File: src/rtl/spi_ctrl_pkg.sv
// Shared types and helpers for the SPI request arbiter slice.
package spi_ctrl_pkg;

    typedef enum logic [2:0] {
        IDLE,
        START,
        WAIT_DONE,
        TIMEOUT,
        RELEASE
    } state_t;

    localparam int DEF_DATA_W = 12;

    function automatic int owner_w(input int n);
        return (n > 1) ? $clog2(n) : 1;
    endfunction

endpackage

File: src/rtl/spi_rr_pick.sv
// Combinational round-robin picker: first asserted req after ptr wins.
module spi_rr_pick #(
    parameter int NUM_REQ = 4,
    parameter int IDX_W   = 2
) (
    input  logic [NUM_REQ-1:0] req,
    input  logic [IDX_W-1:0]   ptr,
    output logic [NUM_REQ-1:0] winner,
    output logic [IDX_W-1:0]   winner_idx,
    output logic               valid
);

    logic [IDX_W-1:0] cand;

    always_comb begin
        winner     = '0;
        winner_idx = '0;
        valid      = 1'b0;
        cand       = '0;
        // k = 1..NUM_REQ visits ptr+1 first and ptr itself last
        for (int unsigned k = 1; k <= NUM_REQ; k++) begin
            cand = IDX_W'((32'(ptr) + k) % NUM_REQ);
            if (!valid && req[cand]) begin
                valid         = 1'b1;
                winner[cand]  = 1'b1;
                winner_idx    = cand;
            end
        end
    end

endmodule

File: src/rtl/spi_req_arbiter.sv
// Round-robin sharing of one SPI master between NUM_REQ requesters,
// with start handshake, completion tracking and timeout recovery.
module spi_req_arbiter
    import spi_ctrl_pkg::*;
#(
    parameter int NUM_REQ  = 4,
    parameter int DATA_W   = DEF_DATA_W,
    parameter int START_TO = 255,
    parameter int XFER_TO  = 1023
) (
    input  logic                      clk,
    input  logic                      rst,
    input  logic [NUM_REQ-1:0]        req,
    input  logic [NUM_REQ*DATA_W-1:0] req_data,
    output logic [NUM_REQ-1:0]        grant,
    output logic [NUM_REQ-1:0]        done,
    output logic                      err,
    output logic                      m_new_data,
    output logic [DATA_W-1:0]         m_din,
    input  logic                      m_busy
);

    localparam int OW    = owner_w(NUM_REQ);
    localparam int CNT_W = $clog2(XFER_TO + 1);
    localparam logic [CNT_W-1:0] START_LIM = CNT_W'(START_TO);
    localparam logic [CNT_W-1:0] XFER_LIM  = CNT_W'(XFER_TO);

    state_t             state, state_n;
    logic [CNT_W-1:0]   cnt, cnt_n;
    logic [OW-1:0]      ptr, ptr_n;
    logic [NUM_REQ-1:0] grant_n, done_n;
    logic               err_n, new_n;
    logic [DATA_W-1:0]  din_n;
    logic [NUM_REQ-1:0] pick_hot;
    logic [OW-1:0]      pick_idx;
    logic               pick_valid;
    logic [NUM_REQ-1:0] owner_hot;

    spi_rr_pick #(
        .NUM_REQ (NUM_REQ),
        .IDX_W   (OW)
    ) u_pick (
        .req        (req),
        .ptr        (ptr),
        .winner     (pick_hot),
        .winner_idx (pick_idx),
        .valid      (pick_valid)
    );

    // ptr doubles as the owner register: it only moves on grant
    assign owner_hot = NUM_REQ'(1) << ptr;

    always_ff @(posedge clk) begin
        if (rst) begin
            state      <= IDLE;
            cnt        <= '0;
            ptr        <= OW'(NUM_REQ - 1);
            grant      <= '0;
            done       <= '0;
            err        <= 1'b0;
            m_new_data <= 1'b0;
            m_din      <= '0;
        end else begin
            state      <= state_n;
            cnt        <= cnt_n;
            ptr        <= ptr_n;
            grant      <= grant_n;
            done       <= done_n;
            err        <= err_n;
            m_new_data <= new_n;
            m_din      <= din_n;
        end
    end

    // Outputs are computed for the state being entered, so they register in step with it.
    always_comb begin
        state_n = state;
        cnt_n   = cnt;
        ptr_n   = ptr;
        din_n   = m_din;
        grant_n = '0;
        done_n  = '0;
        err_n   = 1'b0;
        new_n   = 1'b0;
        case (state)
            IDLE: begin
                if (pick_valid && !m_busy) begin
                    state_n = START;
                    cnt_n   = '0;
                    ptr_n   = pick_idx;
                    din_n   = req_data[pick_idx*DATA_W +: DATA_W];
                    grant_n = pick_hot;
                    new_n   = 1'b1;
                end
            end
            START: begin
                new_n = 1'b1;
                if (m_busy) begin
                    state_n = WAIT_DONE;
                    cnt_n   = '0;
                    new_n   = 1'b0;
                end else if (cnt >= START_LIM) begin
                    state_n = TIMEOUT;
                    cnt_n   = '0;
                    new_n   = 1'b0;
                    done_n  = owner_hot;
                    err_n   = 1'b1;
                end else begin
                    cnt_n = cnt + CNT_W'(1);
                end
            end
            WAIT_DONE: begin
                if (!m_busy) begin
                    state_n = RELEASE;
                    cnt_n   = '0;
                    done_n  = owner_hot;
                end else if (cnt >= XFER_LIM) begin
                    state_n = TIMEOUT;
                    cnt_n   = '0;
                    done_n  = owner_hot;
                    err_n   = 1'b1;
                end else begin
                    cnt_n = cnt + CNT_W'(1);
                end
            end
            TIMEOUT: begin
                state_n = RELEASE;
                cnt_n   = '0;
            end
            RELEASE: begin
                if (!m_busy) begin
                    state_n = IDLE;
                    cnt_n   = '0;
                end else if (cnt != '1) begin
                    cnt_n = cnt + CNT_W'(1);
                end
            end
            default: begin
                state_n = IDLE;
                cnt_n   = '0;
            end
        endcase
    end

endmodule

File: config.mk
export PLATFORM = asap7
export DESIGN_NAME = spi_req_arbiter
export DESIGN_NICKNAME = d
export VERILOG_FILES = /design/src/rtl/spi_ctrl_pkg.sv /design/src/rtl/spi_rr_pick.sv /design/src/rtl/spi_req_arbiter.sv
export SDC_FILE = /design/constraint.sdc
export NUM_CORES = 1
export LEC_CHECK = 0
export BUFFER_PORTS_ARGS = -buffer_cell BUFx2_ASAP7_75t_R
export CAP_MARGIN = 40
export CORE_ASPECT_RATIO = 0.8
export CORE_MARGIN = 1.2
export CORE_UTILIZATION = 23
export CORNER = TC
export DETAILED_ROUTE_END_ITERATION = 10
export GPL_ROUTABILITY_DRIVEN = 0
export HOLD_SLACK_MARGIN = 6.0
export SYNTH_ARGS = -nofsm -noshare
export SYNTH_HDL_FRONTEND = slang
export SYNTH_SLANG_ARGS = --single-unit
File: constraint.sdc
# times in ps, capacitances in fF
create_clock -name clk -period 270 [get_ports clk]
set_input_delay 13.5 -clock clk [delete_from_list [all_inputs] [get_ports clk]]
set_output_delay 13.5 -clock clk [all_outputs]
set_load 0.5 [all_outputs]
==> results of run 1 <==
flip-flops by register name, indices dropped and copies added (netlist names):
signal,count
err,1
ptr,2
cnt,10
done,4
m_new_data,1
state,3
grant,4
m_din,12
final cells by class:
| type | instances | area [µm²] | share of cell area |
|---|---|---|---|
| Clock buffer | 8 | 1.36 | 0.0286 |
| Inverter | 40 | 1.75 | 0.0369 |
| Multi-Input combinational cell | 194 | 19.8 | 0.418 |
| Sequential cell | 37 | 10.8 | 0.228 |
| Tap cell | 78 | 2.27 | 0.0480 |
| Timing Repair Buffer | 143 | 11.4 | 0.241 |
placed cells by master, fill, tap and decap left out, types with 2 or more instances in the layout:
cell type,netlist,layout
INVx1,40,40
OA21x2,13,14
AO21x1,23,22
AND2x2,44,43
OR4x1,5,5
AND3x4,2,2
AND2x4,1,2
NOR2x1,12,12
XOR2x2,4,4
AND3x1,15,15
AND4x1,7,7
NAND2x1,5,5
BUFx4,0,5
AO32x1,4,4
OR2x2,4,4
BUFx6f,3,5
OR5x1,2,2
BUFx2,3,96
OR3x1,17,16
BUFx3,6,42
AO221x1,8,8
DFFHQNx1,37,36
OAI21x1,6,6
BUFx10,0,2
AOI21x1,5,5
OA211x2,7,7
OA22x2,2,2
cell families (layout without fill, tap and decap cells):
| kind of cell | Yosys count | after routing |
|---|---|---|
| and+or+nand+nor | 116 | 116 |
| buffers and inverters | 53 | 191 |
| DFF | 37 | 37 |
| AOI/OAI and AO/OA | 71 | 72 |
| xor gates and xnor gates | 6 | 6 |
metal layers:
layer,global-route usage,part of all wire,vias to the layer above
M7,0,0,-
M6,0,0,0
M5,0.0143,0.032,0
M4,0.0222,0.11,32
M3,0.0839,0.42,174
M2,0.116,0.44,1482
M1,-,-,1244
worst max-delay path, stage by stage (launching register included):
cell and delay, ps:
DFFHQNx1 56, OR5x1 59, BUFx3 26, OAI21x1 15, OA21x2 26, OA21x2 29
AND4x1 31, OA21x2 21
final timing paths:
check | from | endpoint | slack, ps | cells past startpoint
hold / removal | m_busy | state[2] | 10 | 4
hold reg to reg | m_din[11] | m_din[11] | 73 | 2
setup / recovery | cnt[4] | state[1] | -4 | 7
setup reg to reg | cnt[4] | state[1] | -4 | 7
what timing repair did:
item | in CTS | in global routing
endpoints found under the hold margin | 14 | 0
setup endpoints to repair | 9 | 14
setup buffers | 5 | 9
hold buffers | 20 | 0
pin swaps | 5 | 12
gates cloned | 1 | 0
resized for setup | 2 | 2
metrics by stage:
| step | cells | hold slack [ps] | TNS, ps |
|---|---|---|---|
| floorplan | 283 | 24.6 | -101 |
| global placement | 457 | 50.2 | -10.4 |
| detailed placement | 457 | 50.3 | -33.3 |
| CTS | 491 | 8.30 | -4.02 |
| global route | 500 | 10.5 | -28.1 |
| finish | 500 | 10.0 | -3.90 |
power groups by stage:
stage / Combinational (mW) / Clock (mW) / Sequential (mW)
2_1_floorplan: 0.134 / 0 / 0.197
6_report: 0.199 / 0.159 / 0.190
4_1_cts: 0.195 / 0.161 / 0.190
5_1_grt: 0.210 / 0.165 / 0.191
3_3_place_gp: 0.183 / 0 / 0.197
3_5_place_dp: 0.183 / 0 / 0.197
==> flow_summary.yaml, run 1 <==
status:
  status: "complete, but fails checks"
  violations: "negative setup slack"
hold_path:
  holdCritPathClass: "primary input to flop"
yosys:
  yosys.area.top_type: "DFFHQNx1"
  ys_seq_elements: 37
  synth_comb_area_leader: "simple AND/OR/NAND/NOR gates"
  synth-simple-area-share: 0.323
  synth_flop_cell: "DFFHQNx1"
  synth_area_um2: 33.4
  yosysTopAreaCellShare: 0.323
  ys_types: 33
  synth_xor_area_frac: 0.0292
  ys_warn_count: 1
  avgSynthCellArea_um2: 0.118
  synthAdderAreaFrac: 0
  synth.most_common_cell: "AND2x2"
  synth-async-reset-ratio: 0
  yosysSeqAreaShare: 0.323
  syn_inst: 283
  syn-num-nets: 338
  synth_compound_area_frac: 0.234
  ys_top_cells_by_area: "DFFHQNx1 32%, AND2x2 12%, AO21x1 6.0%"
  ys_top_cells_by_count: "44 x AND2x2, 40 x INVx1, 37 x DFFHQNx1"
power:
  clkPwrFrac: 0.290
  power_leakage_nw: 46.5
  ir_drop_v: 0.00358
  p_int_mw: 0.396
  p_comb_frac: 0.363
  pwr-share-seq: 0.347
  switching_power_mw: 0.152
  p_per_area_mw_per_mm2: 11600
  finalPower_mw: 0.548
  switching_share: 0.277
die:
  ioPinCount: 77
  row_count: 39
  dieArea_um2: 209
  initial_core_util: 0.237
  core-area_um2: 141
  die_width_um: 15.9
  die_y_um: 13.2
sta:
  slew-limit-headroom: 0.722
  tightest_slew_ps: 89.1
  period_minus_slack_ps: 274
  drv_slew: 0
  setup_viol: 1
  setup_ws_ps: -3.90
  fmax_mhz: 3650
  hold_violations: 0
  rsz0062_at_grt: "yes"
  final.setup_skew_ps: 3.80
  finalCritPeriodShare: 1.01
route:
  detail-route-antenna-nets: 0
  first_pass_iters: 3
  wl_m3_um: 353
  dr_wl_m4_um: 90
  wl_m2_um: 367
  route.vias.total: 2932
  via_per_inst: 5.86
  routedWlPerCell_um: 1.68
  drt_iter0_drc: 46
  drt_wl_total_um: 839
  drc: 0
clock_network:
  cts_made_buffers: 5
  cts.sinks: 37
  cts.clk_slew.worst_paths_ps: 26
  clk_path_buf_depth: 2
  tritoncts: "built"
  cts_root_buf: "BUFx4"
  h-tree-depth: 2
  insertion_delay_ps: 57
critical_path:
  worstPathRequired_ps: 315
  cp-end-kind: "flop"
  critPathMaxFanout: 3
  critPathKind: "flop to flop"
  startpoint_type: "flop"
  critPathArrivalTime_ps: 319
global_routing:
  grt_max_degree: 26
  grt_first_pass_wirelength_mm: 1.34
  grt_overflow_total: 0
  grt_pass1_vias: 2903
  grtUsageTotal: 0.0481
finish:
  area_growth_pct: 41.7
  final_util: 0.336
  num-fill-cells: 642
  final_net_count: 476
  final_area_um2: 47.4
  antenna_cells: 0
  layout-drive-gt1-share: 0.555
placement:
  io_buffer_count: 76
  place_hpwl_um: 657
  dpl_worst_slack_ps: -8.75
  place_area_um2: 43.1
flow_run:
  max-cap-violations: 0
Power figures use the tool's default switching activity.
==> run 2, diff against run 1 <==
--- a/config.mk
+++ b/config.mk
@@ -14,6 +14,7 @@
 export DETAILED_ROUTE_END_ITERATION = 10
 export GPL_ROUTABILITY_DRIVEN = 0
 export HOLD_SLACK_MARGIN = 6.0
+export REMOVE_ABC_BUFFERS = 1
 export SYNTH_ARGS = -nofsm -noshare
 export SYNTH_HDL_FRONTEND = slang
 export SYNTH_SLANG_ARGS = --single-unit
==> run 2 against run 1 <==
Effect of this change: the flow still finishes with violations (negative setup slack); critical path type unchanged; sequential power about the same; critical path depth down 1; register-to-register slack worse by 3 ps; maximum frequency down 1.2%; clock skew down 0.85 ps; worst setup slack worse by 3.3 ps.
==> flow_summary.yaml, run 2 (same netlist as run 1, synthesis figures left out) <==
global_routing:
  grt_pass1_vias: 2963
  grt_overflow_total: 0
  grt_max_degree: 26
  grtUsageTotal: 0.0485
  grt_first_pass_wirelength_mm: 1.33
route:
  routedWlPerCell_um: 1.75
  drc: 0
  drt_wl_total_um: 864
  detail-route-antenna-nets: 0
  route.vias.total: 3014
  via_per_inst: 6.10
  first_pass_iters: 3
  drt_iter0_drc: 54
finish:
  multi_input_area_um2: 19.8
  regArea_um2: 10.8
  final_net_count: 471
  top_register: "m_din"
  mostFrequentLayoutCells: "94 x BUFx2, 43 x AND2x2, 40 x INVx1, 40 x BUFx3, 37 x DFFHQNx1"
  final_common_cell: "BUFx2"
  antenna_cells: 0
  area_growth_pct: 38.6
  num-fill-cells: 688
  layout-drive-gt1-share: 0.546
  final_util: 0.328
  reg_top3: "m_din: 12 flops, cnt: 10 flops"
  largest_reg_flops: 12
sta:
  setup_ws_ps: -7.21
  drv_slew: 0
  hold_violations: 0
  rsz0062_at_grt: "yes"
  finalCritPeriodShare: 1.03
  period_minus_slack_ps: 277
  final.setup_skew_ps: 2.94
  setup_viol: 7
  tightest_slew_ps: 65.8
  fmax_mhz: 3610
  slew-limit-headroom: 0.794
clock_network:
  cts.clk_slew.worst_paths_ps: 22
  h-tree-depth: 2
  clk_path_buf_depth: 2
  cts_root_buf: "BUFx4"
  cts.sinks: 37
  insertion_delay_ps: 56
  tritoncts: "built"
  cts_made_buffers: 5
status:
  violations: "negative setup slack"
  status: "complete, but fails checks"
hold_path:
  holdCritPathClass: "primary input to flop"
  hp-start: "req_data[10]"
critical_path:
  worstReg2RegEnd: "cnt[4]"
  critPathKind: "flop to flop"
  cp-end-kind: "flop"
  critPathLaunch: "cnt[4]"
  rr_worst_depth: 6
  critPathMaxFanout: 6
  crit_family: "simple AND/OR/NAND/NOR gates"
  reg2reg_from: "cnt[4]"
  rrSetupSlack_ps: -7
  cp-endpoint: "cnt[4]"
  slowest_stage: "OR5x1"
  slowest_delay_ps: 66
  critPathArrivalTime_ps: 325
  crit_chain: "OR5x1, OR2x2, OA21x2, OA21x2, NOR2x2, AND3x4"
  crit_cells: 6
  path_buf_inv: 0
  startpoint_type: "flop"
  crit_top_cell: "OA21x2"
  worstPathRequired_ps: 317
placement:
  io_buffer_count: 76
  place_hpwl_um: 658
die:
  die_width_um: 15.9
  initial_core_util: 0.237
  die_y_um: 13.2
  row_count: 39
  core-area_um2: 141
  ioPinCount: 77
  dieArea_um2: 209
power:
  ir_drop_v: 0.00279
  finalPower_mw: 0.490
  power_leakage_nw: 44.3
  p_per_area_mw_per_mm2: 10600
flow_run:
  max-cap-violations: 0
==> run 2: cell types whose count changed in the layout (fill, tap and decap cells not counted), moves of 2 or more <==
cell | before | now
BUFx4f | 0 | 2
BUFx10 | 2 | 0
BUFx3 | 42 | 40
BUFx2 | 96 | 94
==> run 2: worst min-delay path by stage <==
stage	end	slack, ps	cells past startpoint
3_5_place_dp	grant[3]	50	2
5_1_grt	m_din[10]	6	3
4_1_cts	m_din[10]	6	3
6_report	m_din[10]	7	3
3_3_place_gp	grant[3]	50	2
2_1_floorplan	cnt[6]	8	1
==> run 2: tightest hold or removal path, delay by kind of cell <==
kind,cells,cell delay [ps]
buffers and inverters,1,15
AO/OA/AOI/OAI,2,49
==> run 2: metal layers <==
| layer | routed length (µm) | vias up | GRT usage |
|---|---|---|---|
| M6 | 0 | 0 | 0 |
| M4 | 92 | 57 | 0.0205 |
| M3 | 356 | 176 | 0.0822 |
| M5 | 59 | 0 | 0.0244 |
| M2 | 356 | 1548 | 0.113 |
| M7 | 0 | - | 0 |
| M1 | - | 1233 | - |
==> run 2: cell type report <==
type | count | area share
clock buffer | 7 | 0.0151
sequential | 37 | 0.233
timing repair buffer | 138 | 0.237
tap | 78 | 0.0491
multi-input combinational | 194 | 0.428
inverter | 40 | 0.0378
==> run 2: timing repair <==
action,4_1_cts,5_1_grt
pin swaps,3,7
setup endpoints to repair,9,10
gates resized for setup,1,5
hold endpoints to repair,15,0
hold buffers,17,0
gates cloned,1,1
setup buffers,1,4
==> run 2: stage by stage <==
step	instances	TNS, ps	cell area, µm²	hold WS, ps	setup WS (ps)
global route	494	-77.7	46.3	6.28	-13.9
floorplan	270	-326	32.1	8.21	-30.1
global placement	463	-11.3	43.5	49.7	-5.43
CTS	489	-27.8	45.7	6.22	-7.55
detailed placement	463	-53.9	43.5	49.8	-11.3
finish	494	-27.2	46.3	7.42	-7.21
==> run 2: power by group <==
group,internal (mW),switching (mW)
clock,0.0440,0.0526
sequential,0.183,0.00693
combinational,0.114,0.0895
total,0.341,0.149
==> run 3, diff against run 2 <==
--- a/config.mk
+++ b/config.mk
@@ -9,11 +9,12 @@
 export CAP_MARGIN = 40
 export CORE_ASPECT_RATIO = 0.8
 export CORE_MARGIN = 1.2
-export CORE_UTILIZATION = 23
+export CORE_UTILIZATION = 48
 export CORNER = TC
 export DETAILED_ROUTE_END_ITERATION = 10
 export GPL_ROUTABILITY_DRIVEN = 0
 export HOLD_SLACK_MARGIN = 6.0
+export PLACE_DENSITY = 0.78
 export REMOVE_ABC_BUFFERS = 1
 export SYNTH_ARGS = -nofsm -noshare
 export SYNTH_HDL_FRONTEND = slang
==> run 3 against run 2 <==
Effect of this change: the flow still finishes with violations (negative setup slack); sequential cell count unchanged; die area shrank 45%; power shrank 5.3%; maximum frequency about the same; highest routed layer unchanged; final cell count shrank 5.3%; clock-buffer cell count unchanged; cell area decreased by 2.4%; worst setup slack worse by 0.18 ps.
==> flow_summary.yaml, run 3 (same netlist as run 1, synthesis figures left out) <==
critical_path:
  critPathArrivalTime_ps: 321
  cp-end-kind: "flop"
  reg2reg_from: "cnt[4]"
  slowest_delay_ps: 66
  critPathKind: "flop to flop"
  cp-endpoint: "cnt[1]"
  rrSetupSlack_ps: -7
  crit_cells: 6
  worstReg2RegEnd: "cnt[1]"
  crit_family: "simple AND/OR/NAND/NOR gates"
  worstPathRequired_ps: 314
  crit_chain: "OR5x1, OR2x2, OA21x2, OA21x2, NOR2x2, AND3x4"
  path_buf_inv: 0
  critPathMaxFanout: 6
  crit_top_cell: "OA21x2"
  startpoint_type: "flop"
  critPathLaunch: "cnt[4]"
  rr_worst_depth: 6
  slowest_stage: "OR5x1"
die:
  row_count: 27
  die_width_um: 11.7
  ioPinCount: 77
  initial_core_util: 0.494
  dieArea_um2: 116
  die_y_um: 9.86
  core-area_um2: 67.7
finish:
  top_register: "m_din"
  final_common_cell: "BUFx2"
  fin_cells: 468
  reg_top3: "m_din: 12 flops, cnt: 10 flops"
  mostFrequentLayoutCells: "100 x BUFx2, 43 x AND2x2, 40 x INVx1, 38 x BUFx3, 37 x DFFHQNx1"
  final_area_um2: 45.2
  largest_reg_flops: 12
  area_growth_pct: 35.3
  antenna_cells: 0
  layout-drive-gt1-share: 0.546
  final_net_count: 469
sta:
  final.setup_skew_ps: 4.91
  hold_violations: 0
  tightest_slew_ps: 59.2
  slew-limit-headroom: 0.815
  period_minus_slack_ps: 277
  drv_slew: 0
  setup_viol: 7
  finalCritPeriodShare: 1.03
  tns_ps: -32.3
  hold_slack_ps: 8.12
  setup_ws_ps: -7.39
  fmax_mhz: 3610
  rsz0062_at_grt: "yes"
route:
  wl_m2_um: 293
  via_per_inst: 6.37
  route.vias.total: 2981
  drc: 0
  detail-route-antenna-nets: 0
  drt_wl_total_um: 776
  wl_m3_um: 347
  first_pass_iters: 4
  routedWlPerCell_um: 1.66
  drt_iter0_drc: 113
  dr_wl_m4_um: 92
global_routing:
  grt_overflow_total: 0
  grt_first_pass_wirelength_mm: 1.24
  grt_pass1_vias: 2855
  grt_max_degree: 26
  grtUsageTotal: 0.0811
flow_run:
  max-cap-violations: 0
power:
  pwr-share-seq: 0.409
  switching_share: 0.308
  switching_power_mw: 0.143
  ir_drop_v: 0.00287
  p_per_area_mw_per_mm2: 10300
  p_int_mw: 0.321
  power_leakage_nw: 43.8
  clkPwrFrac: 0.171
  p_comb_frac: 0.419
clock_network:
  tritoncts: "built"
  cts_made_buffers: 5
  insertion_delay_ps: 52
  h-tree-depth: 2
  clk_path_buf_depth: 2
  cts.clk_slew.worst_paths_ps: 33
  cts.sinks: 37
  cts_root_buf: "BUFx2"
placement:
  place_area_um2: 42.6
  dp_cells: 436
  io_buffer_count: 76
  place_hpwl_um: 598
hold_path:
  holdCritPathClass: "primary input to flop"
status:
  violations: "negative setup slack"
  status: "complete, but fails checks"
[run 3: worst min-delay path by stage]
stage	cells after the start	startpoint	slack, ps	to
6_report	4	req[0]	8	grant[1]
3_5_place_dp	2	req[3]	50	grant[3]
4_1_cts	3	req_data[10]	6	m_din[10]
5_1_grt	3	req_data[37]	6	m_din[1]
2_1_floorplan	1	rst	8	cnt[6]
3_3_place_gp	2	req[3]	49	grant[3]
[run 3: power groups by stage]
stage | clock (mW) | sequential [mW] | combinational [mW]
global placement | 0 | 0.197 | 0.181
CTS | 0.0798 | 0.190 | 0.190
detailed placement | 0 | 0.197 | 0.183
floorplan | 0 | 0.200 | 0.117
global route | 0.0844 | 0.191 | 0.204
finish | 0.0795 | 0.190 | 0.194
[run 3: tightest hold or removal path, delay by kind of cell]
kind	cells	cell delay, ps
AOI/OAI and AO/OA	1	11
buffers and inverters	2	36
and+or+nand+nor	1	16
[run 3: area by class of cell]
cell class	instances	area [µm²]
clock buffer	7	0.554
tap	54	1.57
inverter	40	1.75
timing repair buffer	136	10.8
sequential	37	10.8
multi-input combinational	194	19.8
fill	366	22.5
[run 3: layer usage]
layer | share of wire | up-vias | global-route usage
M7 | 0 | - | 0
M1 | - | 1229 | -
M5 | 0.054 | 0 | 0.0330
M3 | 0.45 | 201 | 0.155
M2 | 0.38 | 1503 | 0.179
M6 | 0 | 0 | 0
M4 | 0.12 | 48 | 0.0297
[run 3: repair_timing]
| item | CTS | global route |
|---|---|---|
| endpoints found under the setup margin | 8 | 11 |
| hold endpoints to repair | 11 | 4 |
| resized for setup | 1 | 4 |
| cloned | 1 | 1 |
| pin swaps | 6 | 8 |
| hold buffers | 14 | 4 |
| setup buffers | 2 | 3 |
[run 3: metrics by stage]
| step | worst slack, ps | power [mW] | util |
|---|---|---|---|
| after detailed placement | -8.39 | 0.380 | 0.630 |
| after floorplan | -30.1 | 0.317 | - |
| final | -7.39 | 0.464 | 0.668 |
| after global routing | -14.1 | 0.479 | 0.668 |
| after CTS | -5.45 | 0.459 | 0.657 |
| after global placement | -3.78 | 0.378 | 0.630 |
